## config.mk

```make
export PLATFORM = asap7
export DESIGN_NAME = lab3_selftest
export DESIGN_NICKNAME = d
export VERILOG_FILES = /design/src/rtl/lab3_selftest.sv
export SDC_FILE = /design/constraint.sdc
export NUM_CORES = 1
export LEC_CHECK = 0
export ABC_CLOCK_PERIOD_IN_PS = 280
export BUFFER_PORTS_ARGS = -buffer_cell BUFx3_ASAP7_75t_R
export CORE_ASPECT_RATIO = 1.5
export CORE_MARGIN = 1
export CORE_UTILIZATION = 40
export CORNER = BC
export DETAILED_ROUTE_END_ITERATION = 8
export PLACE_DENSITY = 0.63
export SLEW_MARGIN = 20
export SYNTH_ARGS = -nofsm -noshare
export SYNTH_HDL_FRONTEND = slang
export SYNTH_SLANG_ARGS = --single-unit
```

## constraint.sdc

```tcl
# times in ps, capacitances in fF
create_clock -name CLK -period 280 [get_ports CLK]
set_clock_uncertainty 5 [all_clocks]
set_input_delay 56 -clock CLK [delete_from_list [all_inputs] [get_ports CLK]]
set_output_delay 56 -clock CLK [all_outputs]
set_load 2 [all_outputs]
```

## src/rtl/lab3_selftest.sv

```systemverilog
// Self-test driver/checker for the lab3 button-to-LED logic: sweeps all 16
// BUTTONS patterns, compares LEDS against the reference equations, reports results.
module lab3_selftest #(
  parameter int SETTLE_CYCLES = 4,
  parameter int CNT_W         = 8
) (
  input  logic       CLK,
  input  logic       RESET,
  input  logic       START,
  output logic [3:0] BUTTONS_OUT,
  input  logic [5:0] LEDS_IN,
  output logic       BUSY,
  output logic       DONE,
  output logic       PASS,
  output logic [4:0] ERR_COUNT,
  output logic [3:0] FIRST_FAIL,
  output logic       MISMATCH
);

  typedef enum logic [1:0] {IDLE, SETTLE, CHECK, FINISH} state_t;

  localparam logic [CNT_W-1:0] CNT_LAST = CNT_W'(SETTLE_CYCLES - 1);

  state_t           state, state_nxt;
  logic [3:0]       pattern, pattern_nxt;
  logic [CNT_W-1:0] cnt, cnt_nxt;
  logic [4:0]       err, err_nxt;
  logic [3:0]       first_fail, first_fail_nxt;
  logic             mismatch_nxt;
  logic             exp_1, exp_3;
  logic [5:0]       expected;
  logic             led_fail;

  assign exp_1    = pattern[1] & ~pattern[2];
  assign exp_3    = pattern[2] & pattern[3];
  assign expected = {2'b00, exp_3, exp_1 | exp_3, exp_1, ~pattern[0]};
  assign led_fail = (LEDS_IN != expected);

  always_ff @(posedge CLK or posedge RESET) begin
    if (RESET) begin
      state      <= IDLE;
      pattern    <= '0;
      cnt        <= '0;
      err        <= '0;
      first_fail <= '0;
      MISMATCH   <= 1'b0;
    end else begin
      state      <= state_nxt;
      pattern    <= pattern_nxt;
      cnt        <= cnt_nxt;
      err        <= err_nxt;
      first_fail <= first_fail_nxt;
      MISMATCH   <= mismatch_nxt;
    end
  end

  always_comb begin
    state_nxt      = state;
    pattern_nxt    = pattern;
    cnt_nxt        = cnt;
    err_nxt        = err;
    first_fail_nxt = first_fail;
    mismatch_nxt   = 1'b0;
    case (state)
      IDLE, FINISH: begin
        if (START) begin
          state_nxt      = SETTLE;
          pattern_nxt    = '0;
          cnt_nxt        = '0;
          err_nxt        = '0;
          first_fail_nxt = '0;
        end
      end
      SETTLE: begin
        if (cnt == CNT_LAST) begin
          state_nxt = CHECK;
          cnt_nxt   = '0;
        end else begin
          cnt_nxt = cnt + 1'b1;
        end
      end
      CHECK: begin
        // The compare result is registered, so MISMATCH lands in the cycle after CHECK.
        if (led_fail) begin
          err_nxt      = err + 5'd1;
          mismatch_nxt = 1'b1;
          if (err == '0) first_fail_nxt = pattern;
        end
        if (pattern == 4'd15) begin
          state_nxt = FINISH;
        end else begin
          pattern_nxt = pattern + 4'd1;
          state_nxt   = SETTLE;
        end
      end
      default: state_nxt = IDLE;
    endcase
  end

  assign BUSY        = (state == SETTLE) || (state == CHECK);
  assign DONE        = (state == FINISH);
  assign PASS        = DONE && (err == '0);
  assign ERR_COUNT   = err;
  assign FIRST_FAIL  = first_fail;
  assign BUTTONS_OUT = BUSY ? pattern : '0;

endmodule

```

== Word level (Yosys, flattened, before mapping) ==
Index checks and enable logic that the tools add are counted.
Storage, ports and cells
  flip-flop bits (word level): 24
  input bits: 9
  output and inout port bits: 17
Cells by class
  $add $sub $neg: 3
  equal/unequal tests: 11
  multiplexer cells: 19
  bitwise gates (word level): 5
  reduce and logical (&&, ||, !) cells: 12
Operators with widths (count)
  $mux 4: 5
  $mux 8: 2
  $pmux 4 s2: 2
  $pmux 8 s2: 1
  $mux 5: 2
  $ne 2x2->1 const B: 5
  $pmux 5 s2: 1
  $add 8x1->8 const B: 1
  $eq 8x2->1 const B: 1
  $mux 2: 3
  $ne 6x4->1: 1
  $pmux 2 s3: 1
  $reduce_and 3->1: 2
  $add 5x1->5 const B: 1
  $logic_not 5->1: 1
  $add 4x1->4 const B: 1
  $eq 2x2->1 const B: 2
  $eq 4x4->1 const B: 1
  $reduce_and 2->1: 2
  $reduce_and 4->1: 1
  $reduce_bool 2->1: 2
  $and 1x1->1: 2
  $eq 2x1->1 const B: 1
  $logic_not 2->1: 1
  other kinds (6): 8

== Depth between registers and ports, before layout ==
Gate-level depths: netlist of the first run.
  word-level depth: 6
  gate-level depth with buffers: 7
  depth with buffers taken out: 5

== Least setup slack after synthesis of the first run ==
No wires, ideal clock.
  path kind: reg-to-reg
  start: register pattern[1]
  end: register err[4], in the netlist ERR_COUNT[4]
  library setup time: 14.7 ps
  arrival: 173.1 ps
  required time: 260.3 ps
  path slack: 87.2 ps
  stages on the path, launching flop included: 7
  path buffers: 1
  path through: DFFASRHQNx1 INVx1 AND4x1 OR3x1 BUFx2 AO21x1 AO211x2
On the way
  cells in the longest elaborated chain, start to end: 5
Ends and longest elaborated chain
  from (decl): line 25  | logic [3:0] pattern, pattern_nxt;
  from (signal assigned): line 49  | pattern <= pattern_nxt;
  $and 1x1->1 (*): line 34  | assign exp_1 = pattern[1] & ~pattern[2];
  $or 1x1->1: line 36  | assign expected = {2'b00, exp_3, exp_1 | exp_3, exp_1, ~pattern[0]};
  $ne 6x4->1 (*): line 37  | assign led_fail = (LEDS_IN != expected);
  $ne 2x2->1 (no source line) (*)
  $reduce_and 3->1 (no source line) (*)
  to (signal assigned): line 51  | err <= err_nxt;
  to (decl): line 27  | logic [4:0] err, err_nxt;
Every way passes the cells marked *; elsewhere a longest branch is shown, timed or not.
A chain may end at the register's enable or synchronous reset.

== Final worst setup path of the first run ==
  start: register err[0], in the netlist ERR_COUNT[0]
  end: output PASS
On the way
  cells in the longest elaborated chain, start to end: 2
Ends and longest elaborated chain
  $logic_not 5->1: line 102  | assign PASS = DONE && (err == '0);
  $logic_and 1x1->1: line 102
  to (decl): line 14  | output logic PASS,
No other way between the ends.

==> impl_metrics.ini, run 1 <==
[outcome]
status = completed

[sta]
worst_slack_ps = 34.5
period_share_pct = 87.7
setup_viol_count_final = 0
rsz0062_at_grt = false
fmax_mhz = 4070
hold_violations = 0
fin_crit_ps = 245
whs_ps = 40.1
slew_violations = 0
fin_tns_setup_ps = 0
worst_pin_slew_ps = 154
relSlewSlack_pct = 51.9

[clocking]
root_buffer = BUFx2
cts_buffer_depth = 2
ctsHoldBuffers = 0
postCtsResizedCells = 0
cts_tree = built
cts_sinks = 24
path_clk_slew_ps = 30
cts_made_buffers = 3
cts_setup_buffers = 0
htreeDepth = 1
insertion_delay_ps = 36

[floorplan]
initial_core_util_pct = 41.2
placeableCoreArea_sq_um = 60.7
row_count = 35
dieWidth_um = 8.46
die_h_um = 11.7
die_area_sq_um = 98.9
io_pins = 26

[placed_design]
port_buffers = 25
place_ws_ps = 65.6
gp_congestion = 0.539
dpl.hpwl_um = 365

[route]
wire_per_inst_um = 1.59
drt-total-wl_um = 492
dr_wl_m3_um = 264
drtPass1Iterations = 3
drtAntennaViolNets = 0
via_per_inst = 5.97
drt-initial-drc-count = 41
drc = 0
num_vias = 1850
wl_m4_um = 37
drt-m2-wl_um = 171

[yosys]
synth_top_cell_area_share_pct = 36.3
netlist_area_sq_um = 25.0
syn_inst = 198
ys_seq_area_share_pct = 36.3
ys_ff_latch = 24
synth_largest_area_cell = DFFASRHQNx1
synth.avg_cell_area_sq_um = 0.126
yosys_warnings = 1
synth.distinct_cells = 35
ys_top_cells_by_area = DFFASRHQNx1, OR3x1, NOR2x1

[pwr]
power_density_mw_per_mm2 = 20100
peakVddDrop_v = 0.00368
power_uw = 596
p_leak_nw = 14.9

[worst_setup_path]
cp_max_fo = 7
start_kind = register
cp.required_ps = 219
cp_data_arrival_time_ps = 184
critical_path_class = reg -> out
end_kind = output port

[finish]
register_area_sq_um = 9.10
n_antenna_cell = 0
multiInputGateArea_sq_um = 13.7
final_cell_mix = INVx1, OR3x1, BUFx3
drive_above_1_share_pct = 23.8
syn_to_final_growth_pct = 18.6
nets = 250
nFillCells = 361

[global_route]
gr-total-overflow = 0
grt_pass1_wl_um = 800
grt_pass1_vias = 1761
grt_start_max_net_pins = 25
grt_usage_pct = 6.40

[run]
drv_cap = 0

[hold_path]
hp-class = in -> reg
## cells in the mapped netlist
library cell and instances:
OR3x2 1, OR4x1 5, AO21x2 1, AND3x1 13, AO32x1 3, XNOR2x2 1, NAND3x1 3, BUFx3 1
INVx2 1, AND2x4 1, AND4x1 2, INVx1 26, AND2x2 7, OA21x2 8, DFFASRHQNx1 24, AO21x1 15
NOR2x1 17, BUFx6f 2, NAND2x1 10, XOR2x1 1, NOR3x1 3, AO31x2 1, BUFx4f 2, OR3x1 26
MAJx2 1, AOI211x1 1, AOI21x1 3, OA211x2 2, AO211x2 1, TIEHIx1 1, OR2x2 3, XNOR2x1 1
BUFx2 5, AND5x1 2, OAI21x1 4
## report_power, final
group          switching, mW  total (mW)  internal (mW)  leakage (nW)
Combinational          0.181       0.337          0.156          12.1
Sequential            0.0544       0.189          0.134          2.50
Clock                 0.0397      0.0705         0.0308         0.283
Total                  0.275       0.596          0.321          14.9
## worst paths after layout
path / start / slack, ps / end / cells past startpoint
worst max-delay path: ERR_COUNT[0]$_DFFE_PP0P_ / 35 / PASS / 3
worst min-delay path: START / 40 / state[1]$_DFFE_PP0P_ / 3
worst max register to register: state[0]$_DFFE_PP0P_ / 60 / pattern[1]$_DFFE_PP0P_ / 5
worst min register to register: cnt[7]$_DFFE_PP0P_ / 48 / cnt[7]$_DFFE_PP0P_ / 1
max in group asynchronous: RESET / 198 / pattern[2]$_DFFE_PP0P_ / 2
min in group asynchronous: RESET / 48 / FIRST_FAIL[0]$_DFFE_PP0P_ / 2
## state kept, by name (all words and copies together), names as in the netlist
name	flops
cnt	8
ERR_COUNT	5
FIRST_FAIL	4
pattern	4
state	2
MISMATCH	1
## kinds of logic (layout without fill, tap and decap cells)
logic type      Yosys count  count (layout)  share of synthesized area (%)
flops                    24              24                           36.3
fa+ha+maj                 1               1                          0.524
simple gates             93              93                           35.2
compound gates           39              39                           17.1
xor+xnor                  3               3                           2.04
other cells               1              24                          0.175
buf+inv                  37              56                           8.68
## layout make-up
type | count | share of cell area [%]
Multi-Input combinational cell | 136 | 46.2
Sequential cell | 24 | 30.6
Timing Repair Buffer | 25 | 7.37
Tap cell | 70 | 6.88
Inverter | 27 | 4.03
Tie cell | 24 | 3.54
Clock buffer | 4 | 1.33
## per-stage QoR
step                      utilization (%)  instance area (sq um)  instances
after detailed placement             48.2                   29.3        306
after floorplan                         -                   26.0        221
after global placement               48.2                   29.3        306
final                                48.9                   29.7        310
after global routing                 48.9                   29.7        310
after CTS                            48.9                   29.7        310
## critical path, cell delays in order, from the launching register on
cell         delay [ps]
DFFASRHQNx1          65
AND5x1               49
AND2x2               19
BUFx3                13
## layer usage
metal,part of all wire [%],vias to the layer above,global-route usage (%)
M1,-,728,-
M2,35,1021,12.6
M6,0,0,0
M5,3.7,0,2.20
M7,0,-,0
M3,54,83,14.4
M4,7.5,18,1.65
No activity file was read; power rests on OpenSTA's default activity.
==> run 2, diff against run 1 <==
--- a/config.mk
+++ b/config.mk
@@ -9,10 +9,11 @@
 export BUFFER_PORTS_ARGS = -buffer_cell BUFx3_ASAP7_75t_R
 export CORE_ASPECT_RATIO = 1.5
 export CORE_MARGIN = 1
-export CORE_UTILIZATION = 40
+export CORE_UTILIZATION = 30
 export CORNER = BC
 export DETAILED_ROUTE_END_ITERATION = 8
-export PLACE_DENSITY = 0.63
+export GPL_ROUTABILITY_DRIVEN = 0
+export PLACE_DENSITY = 0.54
 export SLEW_MARGIN = 20
 export SYNTH_ARGS = -nofsm -noshare
 export SYNTH_HDL_FRONTEND = slang
==> impl_metrics.ini, run 2 (synthesized netlist as in run 1, its figures left out) <==
[outcome]
status = completed

[clocking]
root_buffer = BUFx4
cts_setup_buffers = 0
htreeDepth = 1
cts_sinks = 24
path_clk_slew_ps = 18
cts_buffer_depth = 2
insertion_delay_ps = 40
ctsHoldBuffers = 0
cts_tree = built
postCtsResizedCells = 0
cts_made_buffers = 3

[sta]
hold_violations = 0
relSlewSlack_pct = 52.8
period_share_pct = 88.3
slew_violations = 0
rsz0062_at_grt = false
fin_crit_ps = 247
worst_pin_slew_ps = 151
worst_slack_ps = 32.8
fmax_mhz = 4050
fin_tns_setup_ps = 0
setup_viol_count_final = 0

[route]
wl_m4_um = 26
drt-initial-drc-count = 25
via_per_inst = 5.69
num_vias = 1825
wire_per_inst_um = 1.56
top_layer = M5
dr_wl_m3_um = 278
drt-m2-wl_um = 180
drtPass1Iterations = 4
drtAntennaViolNets = 0
drt-total-wl_um = 500
drc = 0

[placed_design]
place_area_sq_um = 29.6
dpl.hpwl_um = 385
port_buffers = 25
place_ws_ps = 64.4

[pwr]
p_clk_share_pct = 10.8
power.internal_uw = 317
power_frac_comb_pct = 57.2
peakVddDrop_v = 0.00322
swShare_pct = 46.4
power_density_mw_per_mm2 = 19700
p_leak_nw = 14.9
switchingPower_uw = 274
seqPwrFrac_pct = 32.0

[finish]
n_antenna_cell = 0
syn_to_final_growth_pct = 19.6
largest_reg_flops = 8
largest_register = cnt
nets = 250
final_cell_mix = INVx1, OR3x1, BUFx3
fin_area_sq_um = 29.9
drive_above_1_share_pct = 23.4

[worst_setup_path]
cp_data_arrival_time_ps = 186
end_kind = output port
cp_max_fo = 7
crit_chain = AND5x1 -> AND2x2 -> BUFx3
cpPeakStageDelay_ps = 63
start_kind = register
cp.required_ps = 219
critPathSlowestCell = DFFASRHQNx1
critical_path_class = reg -> out

[floorplan]
placeableCoreArea_sq_um = 81.9
die_area_sq_um = 125
die_h_um = 13.2
row_count = 41
io_pins = 26
initial_core_util_pct = 30.6
dieWidth_um = 9.46

[global_route]
grt_start_max_net_pins = 25
gr-total-overflow = 0
grt_pass1_wl_um = 841
grt_pass1_vias = 1755
grt_usage_pct = 5.17

[hold_path]
hp-class = in -> reg

[run]
drv_cap = 0
[run 2: cell types whose count changed in the layout (fill, tap and decap cells not counted)]
cell and change:
BUFx2 -3, BUFx4 +3, BUFx8 -1
[run 2: worst paths after layout]
kind,startpoint,end,slack (ps),cells after the start
max in group asynchronous,RESET,MISMATCH$_DFF_PP0_,201,2
min reg2reg,cnt[7]$_DFFE_PP0P_,cnt[7]$_DFFE_PP0P_,47,1
min in group asynchronous,RESET,cnt[6]$_DFFE_PP0P_,46,2
max reg2reg,state[0]$_DFFE_PP0P_,pattern[1]$_DFFE_PP0P_,63,5
min,START,state[1]$_DFFE_PP0P_,39,3
max,ERR_COUNT[0]$_DFFE_PP0P_,PASS,33,3
[run 2: worst max-delay path, delay by kind of cell (launching register included)]
kind / cells / cell delay, ps
buffers and inverters: 1 / 13
flip-flops: 1 / 63
AND/OR/NAND/NOR: 2 / 68
[run 2: power groups by stage]
stage          clock [mW]  sequential, mW  combinational (mW)
6_report           0.0637           0.189               0.338
5_1_grt            0.0693           0.193               0.358
4_1_cts            0.0662           0.190               0.343
3_5_place_dp            0           0.193               0.341
3_3_place_gp            0           0.192               0.342
2_1_floorplan           0           0.162               0.312
[run 2: area by class of cell]
type	count	area (sq um)
flip-flops and latches	24	9.10
fillers	460	51.9
multi-input cells	136	13.7
tie cells	24	1.05
inverters	27	1.20
well taps	82	2.39
clock buffers	3	0.306
repair buffers	25	2.19
[run 2: layer usage]
metal  global-route usage [%]  vias to the layer above
M1                          -                      728
M2                       10.7                     1016
M3                       11.4                       64
M4                       1.33                       17
M5                       1.55                        0
M6                          0                        0
M7                          0                        -
[run 2: through the flow]
| step | hold WS [ps] | instances | power, mW | util, % |
|---|---|---|---|---|
| floorplan | 43.8 | 221 | 0.474 | - |
| global placement | 46.7 | 318 | 0.534 | 36.2 |
| detailed placement | 46.2 | 318 | 0.534 | 36.2 |
| CTS | 38.0 | 321 | 0.598 | 36.6 |
| global route | 38.6 | 321 | 0.620 | 36.6 |
| finish | 38.6 | 321 | 0.590 | 36.6 |
==> run 3, diff against run 2 <==
--- a/config.mk
+++ b/config.mk
@@ -13,6 +13,7 @@
 export CORNER = BC
 export DETAILED_ROUTE_END_ITERATION = 8
 export GPL_ROUTABILITY_DRIVEN = 0
+export GPL_TIMING_DRIVEN = 0
 export PLACE_DENSITY = 0.54
 export SLEW_MARGIN = 20
 export SYNTH_ARGS = -nofsm -noshare
==> impl_metrics.ini, run 3 (synthesized netlist as in run 1, its figures left out) <==
[outcome]
status = completed

[global_route]
gr-total-overflow = 0
grt_pass1_wl_um = 853
grt_usage_pct = 5.37
grt_start_max_net_pins = 25
grt_pass1_vias = 1778

[route]
drtPass1Iterations = 2
num_vias = 1893
via_per_inst = 5.72
drtAntennaViolNets = 0
wire_per_inst_um = 1.60
drt-initial-drc-count = 42
drc = 0
drt-total-wl_um = 528

[clocking]
cts_sinks = 24
postCtsResizedCells = 0
ctsHoldBuffers = 0
cts_buffer_depth = 2
htreeDepth = 1
root_buffer = BUFx4
cts_made_buffers = 3
cts_setup_buffers = 0
path_clk_slew_ps = 20
cts_tree = built
insertion_delay_ps = 41

[worst_setup_path]
cp_max_fo = 7
rr_worst_depth = 6
cp_data_arrival_time_ps = 182
crit_chain = AND5x1 -> AND2x2 -> BUFx3
critical_path_class = reg -> out
end_kind = output port
critPathSlowestCell = DFFASRHQNx1
cp.required_ps = 219
cpPeakStageDelay_ps = 60
start_kind = register

[sta]
relSlewSlack_pct = 51.6
period_share_pct = 86.8
worst_pin_slew_ps = 155
whs_ps = 36.1
rsz0062_at_grt = false
fmax_mhz = 4120
hold_violations = 0
setup_viol_count_final = 0
fin_crit_ps = 243
fin_tns_setup_ps = 0
slew_violations = 0
worst_slack_ps = 37.1

[finish]
largest_reg_flops = 8
drive_above_1_share_pct = 26.5
final_cell_mix = INVx1, OR3x1, BUFx3
largest_register = cnt
register_area_sq_um = 9.10
nFillCells = 473
nets = 260
multiInputGateArea_sq_um = 13.7
syn_to_final_growth_pct = 23.5
final_core_util_pct = 37.8
n_antenna_cell = 0

[placed_design]
dpl.hpwl_um = 395
place_ws_ps = 69.8
port_buffers = 25

[pwr]
power_frac_comb_pct = 63.0
power_uw = 623
switchingPower_uw = 284
power.internal_uw = 339
swShare_pct = 45.6
peakVddDrop_v = 0.00351
p_leak_nw = 15.9
seqPwrFrac_pct = 26.3
p_clk_share_pct = 10.7
power_density_mw_per_mm2 = 20100

[hold_path]
holdPathStages = 3
hp-class = in -> reg

[floorplan]
dieWidth_um = 9.46
placeableCoreArea_sq_um = 81.9
io_pins = 26
row_count = 41
die_h_um = 13.2
die_area_sq_um = 125
initial_core_util_pct = 30.6

[run]
drv_cap = 0
==> run 3: cell count changes in the layout (fill, tap and decap cells not counted) <==
cell / before / now
BUFx3: 25 / 26
BUFx2: 0 / 5
BUFx6f: 0 / 2
BUFx4f: 0 / 2
==> run 3: critical path, delay by kind of cell, from the launching register on <==
kind	cells	cell delay [ps]
simple gates	2	67
flops	1	60
buf+inv	1	13
==> run 3: cell type report <==
class,instances,area share [%]
clock buffer,3,0.990
buffer,10,3.16
inverter,27,3.87
tie,24,3.39
timing repair buffer,25,7.07
sequential,24,29.4
multi-input combinational,136,44.4
tap,82,7.73
==> run 3: final timing paths <==
check / startpoint / end / slack (ps)
worst min register to register: FIRST_FAIL[2]$_DFFE_PP0P_ / FIRST_FAIL[2]$_DFFE_PP0P_ / 47
min in group asynchronous: RESET / cnt[5]$_DFFE_PP0P_ / 46
worst max register to register: pattern[1]$_DFFE_PP0P_ / ERR_COUNT[4]$_DFFE_PP0P_ / 71
worst min-delay path: START / state[1]$_DFFE_PP0P_ / 36
max in group asynchronous: RESET / ERR_COUNT[4]$_DFFE_PP0P_ / 201
worst max-delay path: ERR_COUNT[2]$_DFFE_PP0P_ / PASS / 37
==> run 3: through the flow <==
step | cell area [sq um] | cells
2_1_floorplan | 26.0 | 221
3_3_place_gp | 30.6 | 328
3_5_place_dp | 30.6 | 328
4_1_cts | 30.9 | 331
5_1_grt | 30.9 | 331
6_report | 30.9 | 331
==> run 3: routing by layer <==
| layer | routed length [um] | global-route usage [%] |
|---|---|---|
| M6 | 0 | 0 |
| M5 | 19 | 2.18 |
| M3 | 290 | 11.8 |
| M7 | 0 | 0 |
| M2 | 195 | 10.8 |
| M4 | 23 | 1.23 |
==> run 3: power groups by stage <==
stage | combinational, mW | clock [mW] | sequential [mW]
3_3_place_gp | 0.395 | 0 | 0.167
4_1_cts | 0.397 | 0.0683 | 0.164
6_report | 0.392 | 0.0666 | 0.164
2_1_floorplan | 0.312 | 0 | 0.162
5_1_grt | 0.413 | 0.0716 | 0.167
3_5_place_dp | 0.396 | 0 | 0.167
